===== src/rtl/emu_trace_tx.sv =====
// Trace streamer: buffers {time, reset} samples in a FIFO and sends each one as an
// 8N1 UART frame (A5, time bytes LSB first, flags). Optional EMU_TRACE_CHECKSUM_EN appends an XOR byte.
module emu_trace_tx #(
  parameter int TIME_WIDTH   = 32,
  parameter int DEPTH        = 8,
  parameter int CLKS_PER_BIT = 868
) (
  input  logic                    clk,
  input  logic                    rst_n,
  input  logic                    sample_valid,
  input  logic [TIME_WIDTH-1:0]   sample_time,
  input  logic                    sample_rst,
  input  logic                    clear_ovf,
  output logic                    tx,
  output logic                    busy,
  output logic [$clog2(DEPTH):0]  fifo_count,
  output logic                    overflow,
  output logic [15:0]             drop_count
);

  localparam int AW = $clog2(DEPTH);
  localparam int CW = AW + 1;
  localparam int EW = TIME_WIDTH + 1;
  localparam int TB = TIME_WIDTH / 8;
`ifdef EMU_TRACE_CHECKSUM_EN
  localparam int NBYTES = TB + 3;
`else
  localparam int NBYTES = TB + 2;
`endif
  localparam int BW = $clog2(NBYTES);
  localparam int TW = $clog2(CLKS_PER_BIT);

  typedef enum logic [1:0] {S_IDLE, S_START, S_DATA, S_STOP} state_t;

  state_t            state_q, state_d;
  logic [TW-1:0]     timer_q, timer_d;
  logic [2:0]        bit_q, bit_d;
  logic [BW-1:0]     byte_q, byte_d;
  logic              tx_q, tx_d;

  logic [EW-1:0]     mem_q [DEPTH];
  logic [AW-1:0]     wr_ptr_q, rd_ptr_q;
  logic [CW-1:0]     count_q, count_d;
  logic              ovf_q, ovf_d;
  logic [15:0]       drop_q, drop_d;

  logic [TIME_WIDTH-1:0] frame_time_q;
  logic [1:0]            frame_flags_q;
`ifdef EMU_TRACE_CHECKSUM_EN
  logic [7:0]            frame_cks_q;
  logic [7:0]            head_cks;
`endif

  logic          pop, push, drop, full, timer_last;
  logic [EW-1:0] head;
  logic [7:0]    cur_byte;

  // A pop in the same cycle frees a slot, so a full FIFO still accepts the push.
  always_comb begin
    head       = mem_q[rd_ptr_q];
    full       = (count_q == CW'(DEPTH));
    pop        = (state_q == S_IDLE) && (count_q != '0);
    push       = sample_valid && (!full || pop);
    drop       = sample_valid && full && !pop;
    timer_last = (timer_q == TW'(CLKS_PER_BIT - 1));
  end

  always_comb begin
    count_d = count_q;
    case ({push, pop})
      2'b10:   count_d = count_q + 1'b1;
      2'b01:   count_d = count_q - 1'b1;
      default: count_d = count_q;
    endcase
    ovf_d  = ovf_q;
    drop_d = drop_q;
    if (clear_ovf) begin
      ovf_d  = 1'b0;
      drop_d = '0;
    end else if (drop) begin
      ovf_d = 1'b1;
      if (drop_q != 16'hFFFF) drop_d = drop_q + 16'd1;
    end
  end

`ifdef EMU_TRACE_CHECKSUM_EN
  always_comb begin
    head_cks = 8'hA5 ^ {6'b0, ovf_q, head[0]};
    for (int unsigned i = 0; i < TB; i++) head_cks = head_cks ^ head[1 + i*8 +: 8];
  end
`endif

  always_comb begin
    cur_byte = 8'hA5;
    for (int unsigned i = 0; i < TB; i++)
      if (byte_q == BW'(i + 1)) cur_byte = frame_time_q[i*8 +: 8];
    if (byte_q == BW'(TB + 1)) cur_byte = {6'b0, frame_flags_q};
`ifdef EMU_TRACE_CHECKSUM_EN
    if (byte_q == BW'(TB + 2)) cur_byte = frame_cks_q;
`endif
  end

  // tx_d is the level for the next cycle, so tx is a pure flop output.
  always_comb begin
    state_d = state_q;
    timer_d = timer_q;
    bit_d   = bit_q;
    byte_d  = byte_q;
    tx_d    = tx_q;
    case (state_q)
      S_IDLE: begin
        tx_d    = 1'b1;
        timer_d = '0;
        bit_d   = '0;
        byte_d  = '0;
        if (pop) begin
          state_d = S_START;
          tx_d    = 1'b0;
        end
      end
      S_START: begin
        if (timer_last) begin
          timer_d = '0;
          state_d = S_DATA;
          tx_d    = cur_byte[0];
        end else begin
          timer_d = timer_q + 1'b1;
        end
      end
      S_DATA: begin
        if (timer_last) begin
          timer_d = '0;
          if (bit_q == 3'd7) begin
            state_d = S_STOP;
            tx_d    = 1'b1;
          end else begin
            bit_d = bit_q + 3'd1;
            tx_d  = cur_byte[bit_d];
          end
        end else begin
          timer_d = timer_q + 1'b1;
        end
      end
      S_STOP: begin
        if (timer_last) begin
          timer_d = '0;
          bit_d   = '0;
          if (byte_q == BW'(NBYTES - 1)) begin
            state_d = S_IDLE;
            tx_d    = 1'b1;
          end else begin
            byte_d  = byte_q + 1'b1;
            state_d = S_START;
            tx_d    = 1'b0;
          end
        end else begin
          timer_d = timer_q + 1'b1;
        end
      end
      default: begin
        state_d = S_IDLE;
        tx_d    = 1'b1;
      end
    endcase
  end

  always_ff @(posedge clk) begin
    if (push) mem_q[wr_ptr_q] <= {sample_time, sample_rst};
  end

  always_ff @(posedge clk or negedge rst_n) begin
    if (!rst_n) begin
      state_q       <= S_IDLE;
      timer_q       <= '0;
      bit_q         <= '0;
      byte_q        <= '0;
      tx_q          <= 1'b1;
      wr_ptr_q      <= '0;
      rd_ptr_q      <= '0;
      count_q       <= '0;
      ovf_q         <= 1'b0;
      drop_q        <= '0;
      frame_time_q  <= '0;
      frame_flags_q <= '0;
`ifdef EMU_TRACE_CHECKSUM_EN
      frame_cks_q   <= '0;
`endif
    end else begin
      state_q <= state_d;
      timer_q <= timer_d;
      bit_q   <= bit_d;
      byte_q  <= byte_d;
      tx_q    <= tx_d;
      count_q <= count_d;
      ovf_q   <= ovf_d;
      drop_q  <= drop_d;
      if (push) wr_ptr_q <= wr_ptr_q + 1'b1;
      if (pop) begin
        rd_ptr_q      <= rd_ptr_q + 1'b1;
        frame_time_q  <= head[EW-1:1];
        frame_flags_q <= {ovf_q, head[0]};
`ifdef EMU_TRACE_CHECKSUM_EN
        frame_cks_q   <= head_cks;
`endif
      end
    end
  end

  assign tx         = tx_q;
  assign busy       = (state_q != S_IDLE);
  assign fifo_count = count_q;
  assign overflow   = ovf_q;
  assign drop_count = drop_q;

endmodule


===== config.mk =====
export PLATFORM = ihp-sg13g2
export DESIGN_NAME = emu_trace_tx
export DESIGN_NICKNAME = d
export VERILOG_FILES = /design/src/rtl/emu_trace_tx.sv
export SDC_FILE = /design/constraint.sdc
export NUM_CORES = 1
export LEC_CHECK = 0
export ABC_AREA = 1
export BUFFER_PORTS_ARGS = -buffer_cell sg13g2_buf_2
export CAP_MARGIN = 20
export CORE_ASPECT_RATIO = 1.25
export CORE_MARGIN = 25
export CORE_UTILIZATION = 40
export DETAILED_ROUTE_END_ITERATION = 7
export MAX_ROUTING_LAYER = Metal4
export PLACE_DENSITY = 0.66
export SLEW_MARGIN = 20
export SYNTH_ARGS = -nofsm -noshare
export SYNTH_HDL_FRONTEND = slang
export SYNTH_SLANG_ARGS = --single-unit

===== constraint.sdc =====
create_clock -name clk -period 2.35 [get_ports clk]
set_clock_uncertainty 0.2 [all_clocks]
set_input_delay 0.5875 -clock clk [delete_from_list [all_inputs] [get_ports clk]]
set_output_delay 0.5875 -clock clk [all_outputs]
set_load 0.02 [all_outputs]

==> flow_metrics.py, run 1 <==
metrics = {
    "placed_design": {
        "place_worst_setup_slack_ns": 0.219,
        "io_buffers": 59,
        "dp_hpwl_um": 42700,
        "gp_congestion": 0.618,
        "dp.cells": 2174,
    },
    "timing": {
        "hold_ws_ns": 0.0835,
        "rsz0062_at_grt": "no",
        "tns_ns": 0,
        "setup_ws_ns": 0.221,
        "setup_viol": 0,
        "period_share_pct": 90.6,
        "hold_violations": 0,
        "slew_violations": 0,
        "tightest_slew_ns": 0.559,
        "fmax_ghz": 0.470,
        "period_minus_slack_ns": 2.13,
        "drv_fanout": 0,
        "max-slew-margin-rel_pct": 77.7,
    },
    "clock_network": {
        "cts_sinks": 344,
        "hold_buffers": 0,
        "ctsResizeCount": 0,
        "cts_tree": "built",
        "postCtsSetupBuffers": 0,
        "insertion_delay_ns": 0.28,
        "cts.reportedPaths.clkPinSlew_ns": 0.02,
        "root_buffer": "buf_16",
        "htreeDepth": 3,
        "clk_path_buf_depth": 3,
        "numCtsBuffers": 52,
    },
    "global_routing": {
        "grt_max_degree": 9,
        "antenna_found_initial": 0,
        "grt_usage_pct": 10.1,
        "grt_pass1_vias": 13400,
        "grt_pass1_wl_um": 89200,
        "overflow": 0,
    },
    "setup_path": {
        "required_ns": 2.31,
        "path_buf_inv": 1,
        "worstSetupPathType": "flop to flop",
        "cp-end-kind": "flop",
        "critPathTopFamily": "simple AND/OR/NAND/NOR gates",
        "crit_fanout": 6,
        "crit_chain": "nand2_2, nor3_2, nand4_1, nor3_2, nand4_1, nor3_2, nand3_1, nand2_2, nand2_2, buf_1, nand2_2, nand2_2",
        "start_kind": "flop",
        "cpMaxStageDelayCell": "nand4_1",
        "slowest_delay_ns": 0.24,
        "crit_arrival_ns": 2.09,
        "cp_common_cell": "nand2_2",
        "r2r_slack_ns": 0.22,
    },
    "final_layout": {
        "fin_nets": 2265,
        "synthToLayoutAreaGrowth_pct": 19.5,
        "n_fill_cell": 4099,
        "n_antenna_cell": 0,
        "drive_above_1_share_pct": 7.75,
        "fin_cells": 2231,
    },
    "logic_synthesis": {
        "avgSynthCellArea_um2": 16.2,
        "synth.most_common_cell": "o21ai_1",
        "synth_area_leaders": "dfrbpq_1 59%, o21ai_1 11%, nand2_1 8.6%",
        "yosys_warnings": 2,
        "synth_common_cells": "355 x o21ai_1, 344 x dfrbpq_1, 340 x nand2_1",
        "yosysTopAreaCellShare_pct": 58.5,
        "synthXorXnorAreaFrac_pct": 0.454,
        "ys.flop_type": "dfrbpq_1",
        "ys_types": 26,
        "synthCells": 1777,
        "muxShareOfSynthArea_pct": 0,
        "synth-seq-cells": 344,
        "synth_comb_area_leader": "simple AND/OR/NAND/NOR gates",
        "ys_seq_area_share_pct": 58.5,
        "synthSimpleGateAreaFrac_pct": 19.9,
        "synth-compound-area-share_pct": 15.6,
        "yosysTopAreaCell": "dfrbpq_1",
        "synth_area_um2": 28800,
    },
    "detailed_routing": {
        "drc": 0,
        "drt-pass1-iter-count": 4,
        "vias_per_cell": 5.91,
        "detail_route.wirelength_um": 56500,
        "ant_nets": 0,
        "num_vias": 13200,
        "wl_per_cell_um": 25.3,
        "drtIter0Drc": 573,
    },
    "power_and_ir_drop": {
        "power.leakage_nw": 2440,
        "cellPowerDensity_nw_per_um2": 651,
        "internal-power_mw": 16.6,
        "switchingPower_mw": 5.77,
        "power_frac_seq_pct": 54.0,
        "total_power_mw": 22.4,
        "comb_power_share_pct": 22.5,
        "irDropWorstVdd_mv": 20.1,
        "pwr-share-clk_pct": 23.5,
        "swShare_pct": 25.8,
    },
    "floorplan": {
        "die_height_um": 350,
        "num_io_pins": 60,
        "std_cell_rows": 78,
        "start_util_pct": 40.8,
        "core_area_um2": 70500,
        "taps": 0,
        "fp.dieW_um": 290,
        "dieArea_um2": 101000,
    },
    "job": {
        "maxCapViolations": 0,
    },
    "hold_path": {
        "hold_class": "flop to flop",
    },
    "status": {
        "outcome": "complete, no violations",
    },
}
==> kinds of logic (layout without fill, tap and decap cells) <==
| kind of cell | after synthesis | after routing |
|---|---|---|
| AND/OR/NAND/NOR | 706 | 706 |
| buffers and inverters | 247 | 438 |
| XOR/XNOR | 9 | 9 |
| other | 1 | 264 |
| flip-flops | 344 | 344 |
| AO/OA/AOI/OAI | 470 | 470 |
==> worst min-delay path: cells and delay by family, from the launching register on <==
kind | cells | cell delay (ns)
simple gates | 1 | 0.04
compound gates | 1 | 0.04
flops | 1 | 0.17
==> path summary, 6_finish.rpt <==
kind | start | endpoint | cells past startpoint
max reg2reg | drop_count[0] | drop_count[11] | 12
min reg2reg | mem_q[5][0] | mem_q[5][0] | 2
max | drop_count[0] | drop_count[11] | 12
max in group asynchronous | rst_n | frame_time_q[4] | 3
min in group asynchronous | rst_n | drop_count[9] | 2
min | mem_q[5][0] | mem_q[5][0] | 2
==> metal layers <==
metal | part of all wire [%] | GRT usage (%) | wire length, µm
Metal5 | 0 | - | 0
Metal2 | 53 | 18.4 | 30200
Metal4 | 3.0 | 0.0672 | 1670
Metal3 | 44 | 11.4 | 24600
==> layout make-up <==
cell class / count / area, µm² / share of cell area [%]
clock buffers: 57 / 2590 / 7.51
inverters: 132 / 719 / 2.09
repair buffers: 249 / 2010 / 5.84
multi-input cells: 1185 / 10300 / 30.0
flip-flops and latches: 344 / 16900 / 49.0
tie cells: 264 / 1920 / 5.57
==> registers in the layout (all words and copies together), names as in the netlist <==
name,flops
frame_flags_q,2
tx,1
fifo_count,4
mem_q,264
wr_ptr_q,3
frame_time_q,32
state_q,2
drop_count,16
byte_q,3
rd_ptr_q,3
bit_q,3
timer_q,10
overflow,1
==> metrics by stage <==
step	utilization, %	area, µm²
2_1_floorplan	-	30700
3_3_place_gp	45.2	31800
3_5_place_dp	45.2	31800
4_1_cts	48.8	34400
5_1_grt	48.8	34400
6_report	48.8	34400
==> power groups by stage <==
stage / registers [mW] / logic [mW] / clock network [mW]
2_1_floorplan: 11.8 / 3.51 / 0
3_3_place_gp: 12.1 / 4.85 / 0
3_5_place_dp: 12.1 / 5.00 / 0
4_1_cts: 12.1 / 5.03 / 5.33
5_1_grt: 12.3 / 5.75 / 5.53
6_report: 12.1 / 5.05 / 5.27
==> placed cells by master, fill, tap and decap left out <==
cell type	n
a21oi_1	57
a221oi_1	30
a22oi_1	28
and2_1	1
and4_1	1
buf_1	159
buf_16	57
buf_2	83
buf_4	7
dfrbpq_1	344
inv_1	132
nand2_1	340
nand2_2	23
nand2b_1	87
nand3_1	127
nand3b_1	1
nand4_1	4
nor2_1	84
nor2b_1	2
nor3_1	30
nor3_2	3
nor4_1	3
o21ai_1	355
tiehi	264
xnor2_1	8
xor2_1	1
(Power assumes the default switching activity.)
==> run 2: changes to the inputs <==
--- a/config.mk
+++ b/config.mk
@@ -10,10 +10,10 @@
 export CAP_MARGIN = 20
 export CORE_ASPECT_RATIO = 1.25
 export CORE_MARGIN = 25
-export CORE_UTILIZATION = 40
+export CORE_UTILIZATION = 35
 export DETAILED_ROUTE_END_ITERATION = 7
 export MAX_ROUTING_LAYER = Metal4
-export PLACE_DENSITY = 0.66
+export PLACE_DENSITY = 0.6
 export SLEW_MARGIN = 20
 export SYNTH_ARGS = -nofsm -noshare
 export SYNTH_HDL_FRONTEND = slang
==> flow_metrics.py, run 2 (synthesis results as in run 1) <==
metrics = {
    "status": {
        "outcome": "complete, no violations",
    },
    "timing": {
        "max-slew-margin-rel_pct": 70.6,
        "slew_violations": 0,
        "hold_ws_ns": 0.0668,
        "setup_ws_ns": 0.234,
        "hold_violations": 0,
        "fmax_ghz": 0.473,
        "setup_viol": 0,
        "period_share_pct": 90.1,
        "tightest_slew_ns": 0.737,
        "rsz0062_at_grt": "no",
        "drv_fanout": 0,
        "tns_ns": 0,
        "period_minus_slack_ns": 2.12,
    },
    "placed_design": {
        "dp_hpwl_um": 43800,
        "gp_congestion": 0.612,
        "io_buffers": 59,
        "place_worst_setup_slack_ns": 0.186,
    },
    "global_routing": {
        "grt_pass1_wl_um": 90400,
        "grt_max_degree": 9,
        "grt_pass1_vias": 13500,
        "overflow": 0,
        "antenna_found_initial": 0,
        "grt_usage_pct": 9.23,
    },
    "floorplan": {
        "taps": 0,
        "num_io_pins": 60,
        "start_util_pct": 35.4,
        "die_height_um": 371,
        "core_area_um2": 81200,
        "std_cell_rows": 84,
        "dieArea_um2": 114000,
        "fp.dieW_um": 307,
    },
    "final_layout": {
        "drive_above_1_share_pct": 7.53,
        "largest_register_ffs": 264,
        "layout_commonest_cell": "o21ai_1",
        "synthToLayoutAreaGrowth_pct": 20.0,
        "regMostFlops": "mem_q",
        "final_util_pct": 42.5,
        "fin_nets": 2277,
        "n_fill_cell": 4958,
        "n_antenna_cell": 0,
        "final_cell_mix": "355 x o21ai_1, 344 x dfrbpq_1, 340 x nand2_1",
    },
    "power_and_ir_drop": {
        "cellPowerDensity_nw_per_um2": 654,
        "irDropWorstVdd_mv": 15.1,
        "power.leakage_nw": 3090,
        "total_power_mw": 22.6,
    },
    "clock_network": {
        "cts.reportedPaths.clkPinSlew_ns": 0.03,
        "root_buffer": "buf_16",
        "postCtsSetupBuffers": 0,
        "clk_path_buf_depth": 3,
        "numCtsBuffers": 52,
        "htreeDepth": 3,
        "ctsResizeCount": 0,
        "insertion_delay_ns": 0.28,
        "hold_buffers": 0,
        "cts_tree": "built",
        "cts_sinks": 344,
    },
    "detailed_routing": {
        "drt-pass1-iter-count": 4,
        "drc": 0,
        "ant_nets": 0,
        "detail_route.wirelength_um": 58600,
        "vias_per_cell": 5.87,
        "drtIter0Drc": 739,
        "num_vias": 13200,
        "wl_per_cell_um": 26.1,
    },
    "setup_path": {
        "crit_chain": "nand2_2, nor3_2, nand4_1, nor3_2, nand4_1, buf_2, nor3_2, nand3_1, nand2_2, nand2_2, buf_4, nand2_1, nand2_1",
        "start_kind": "flop",
        "crit_arrival_ns": 2.08,
        "crit_fanout": 8,
        "worstSetupPathType": "flop to flop",
        "cpMaxStageDelayCell": "dfrbpq_1",
        "slowest_delay_ns": 0.23,
        "cp-end-kind": "flop",
        "required_ns": 2.32,
    },
    "job": {
        "maxCapViolations": 0,
    },
    "hold_path": {
        "hold_class": "flop to flop",
    },
}
## run 2: power breakdown
group / total (mW) / switching (mW) / internal, mW
registers: 12.1 / 0.806 / 11.3
logic: 5.20 / 3.25 / 1.95
clock network: 5.31 / 1.79 / 3.52
total: 22.6 / 5.84 / 16.7
## run 2: per-stage QoR
| step | instances | cell area, µm² |
|---|---|---|
| 2_1_floorplan | 2040 | 30700 |
| 3_3_place_gp | 2183 | 31900 |
| 3_5_place_dp | 2183 | 31900 |
| 4_1_cts | 2240 | 34500 |
| 5_1_grt | 2243 | 34500 |
| 6_report | 2243 | 34500 |
## run 2: routing by layer
layer	share of wire, %	track usage (%)	vias up	wire, µm
Metal3	44	10.6	211	25700
Metal5	0	-	-	0
Metal2	54	16.6	6058	31400
Metal1	-	-	6892	-
Metal4	2.6	0.146	0	1500
## run 2: area by class of cell
class                   count  area, µm²  area share, %
flip-flops and latches    344      16900           48.8
repair buffers            261       2140           6.20
inverters                 132        719           2.08
multi-input cells        1185      10300           29.9
tie cells                 264       1920           5.55
clock buffers              57       2590           7.49
## run 2: final timing paths
check / startpoint / end / slack [ns] / depth (start not counted)
max: drop_count[0] / drop_count[1] / 0.23 / 13
min: timer_q[0] / timer_q[0] / 0.07 / 1
max reg2reg: drop_count[0] / drop_count[1] / 0.23 / 13
min reg2reg: timer_q[0] / timer_q[0] / 0.07 / 1
max in group asynchronous: rst_n / frame_time_q[24] / 1.04 / 3
min in group asynchronous: rst_n / bit_q[1] / 0.33 / 1
## run 2: worst max-delay path, delay by kind of cell, from the launching register on
kind,cells,cell delay (ns)
DFF,1,0.23
buffers and inverters,2,0.27
and+or+nand+nor,11,1.28
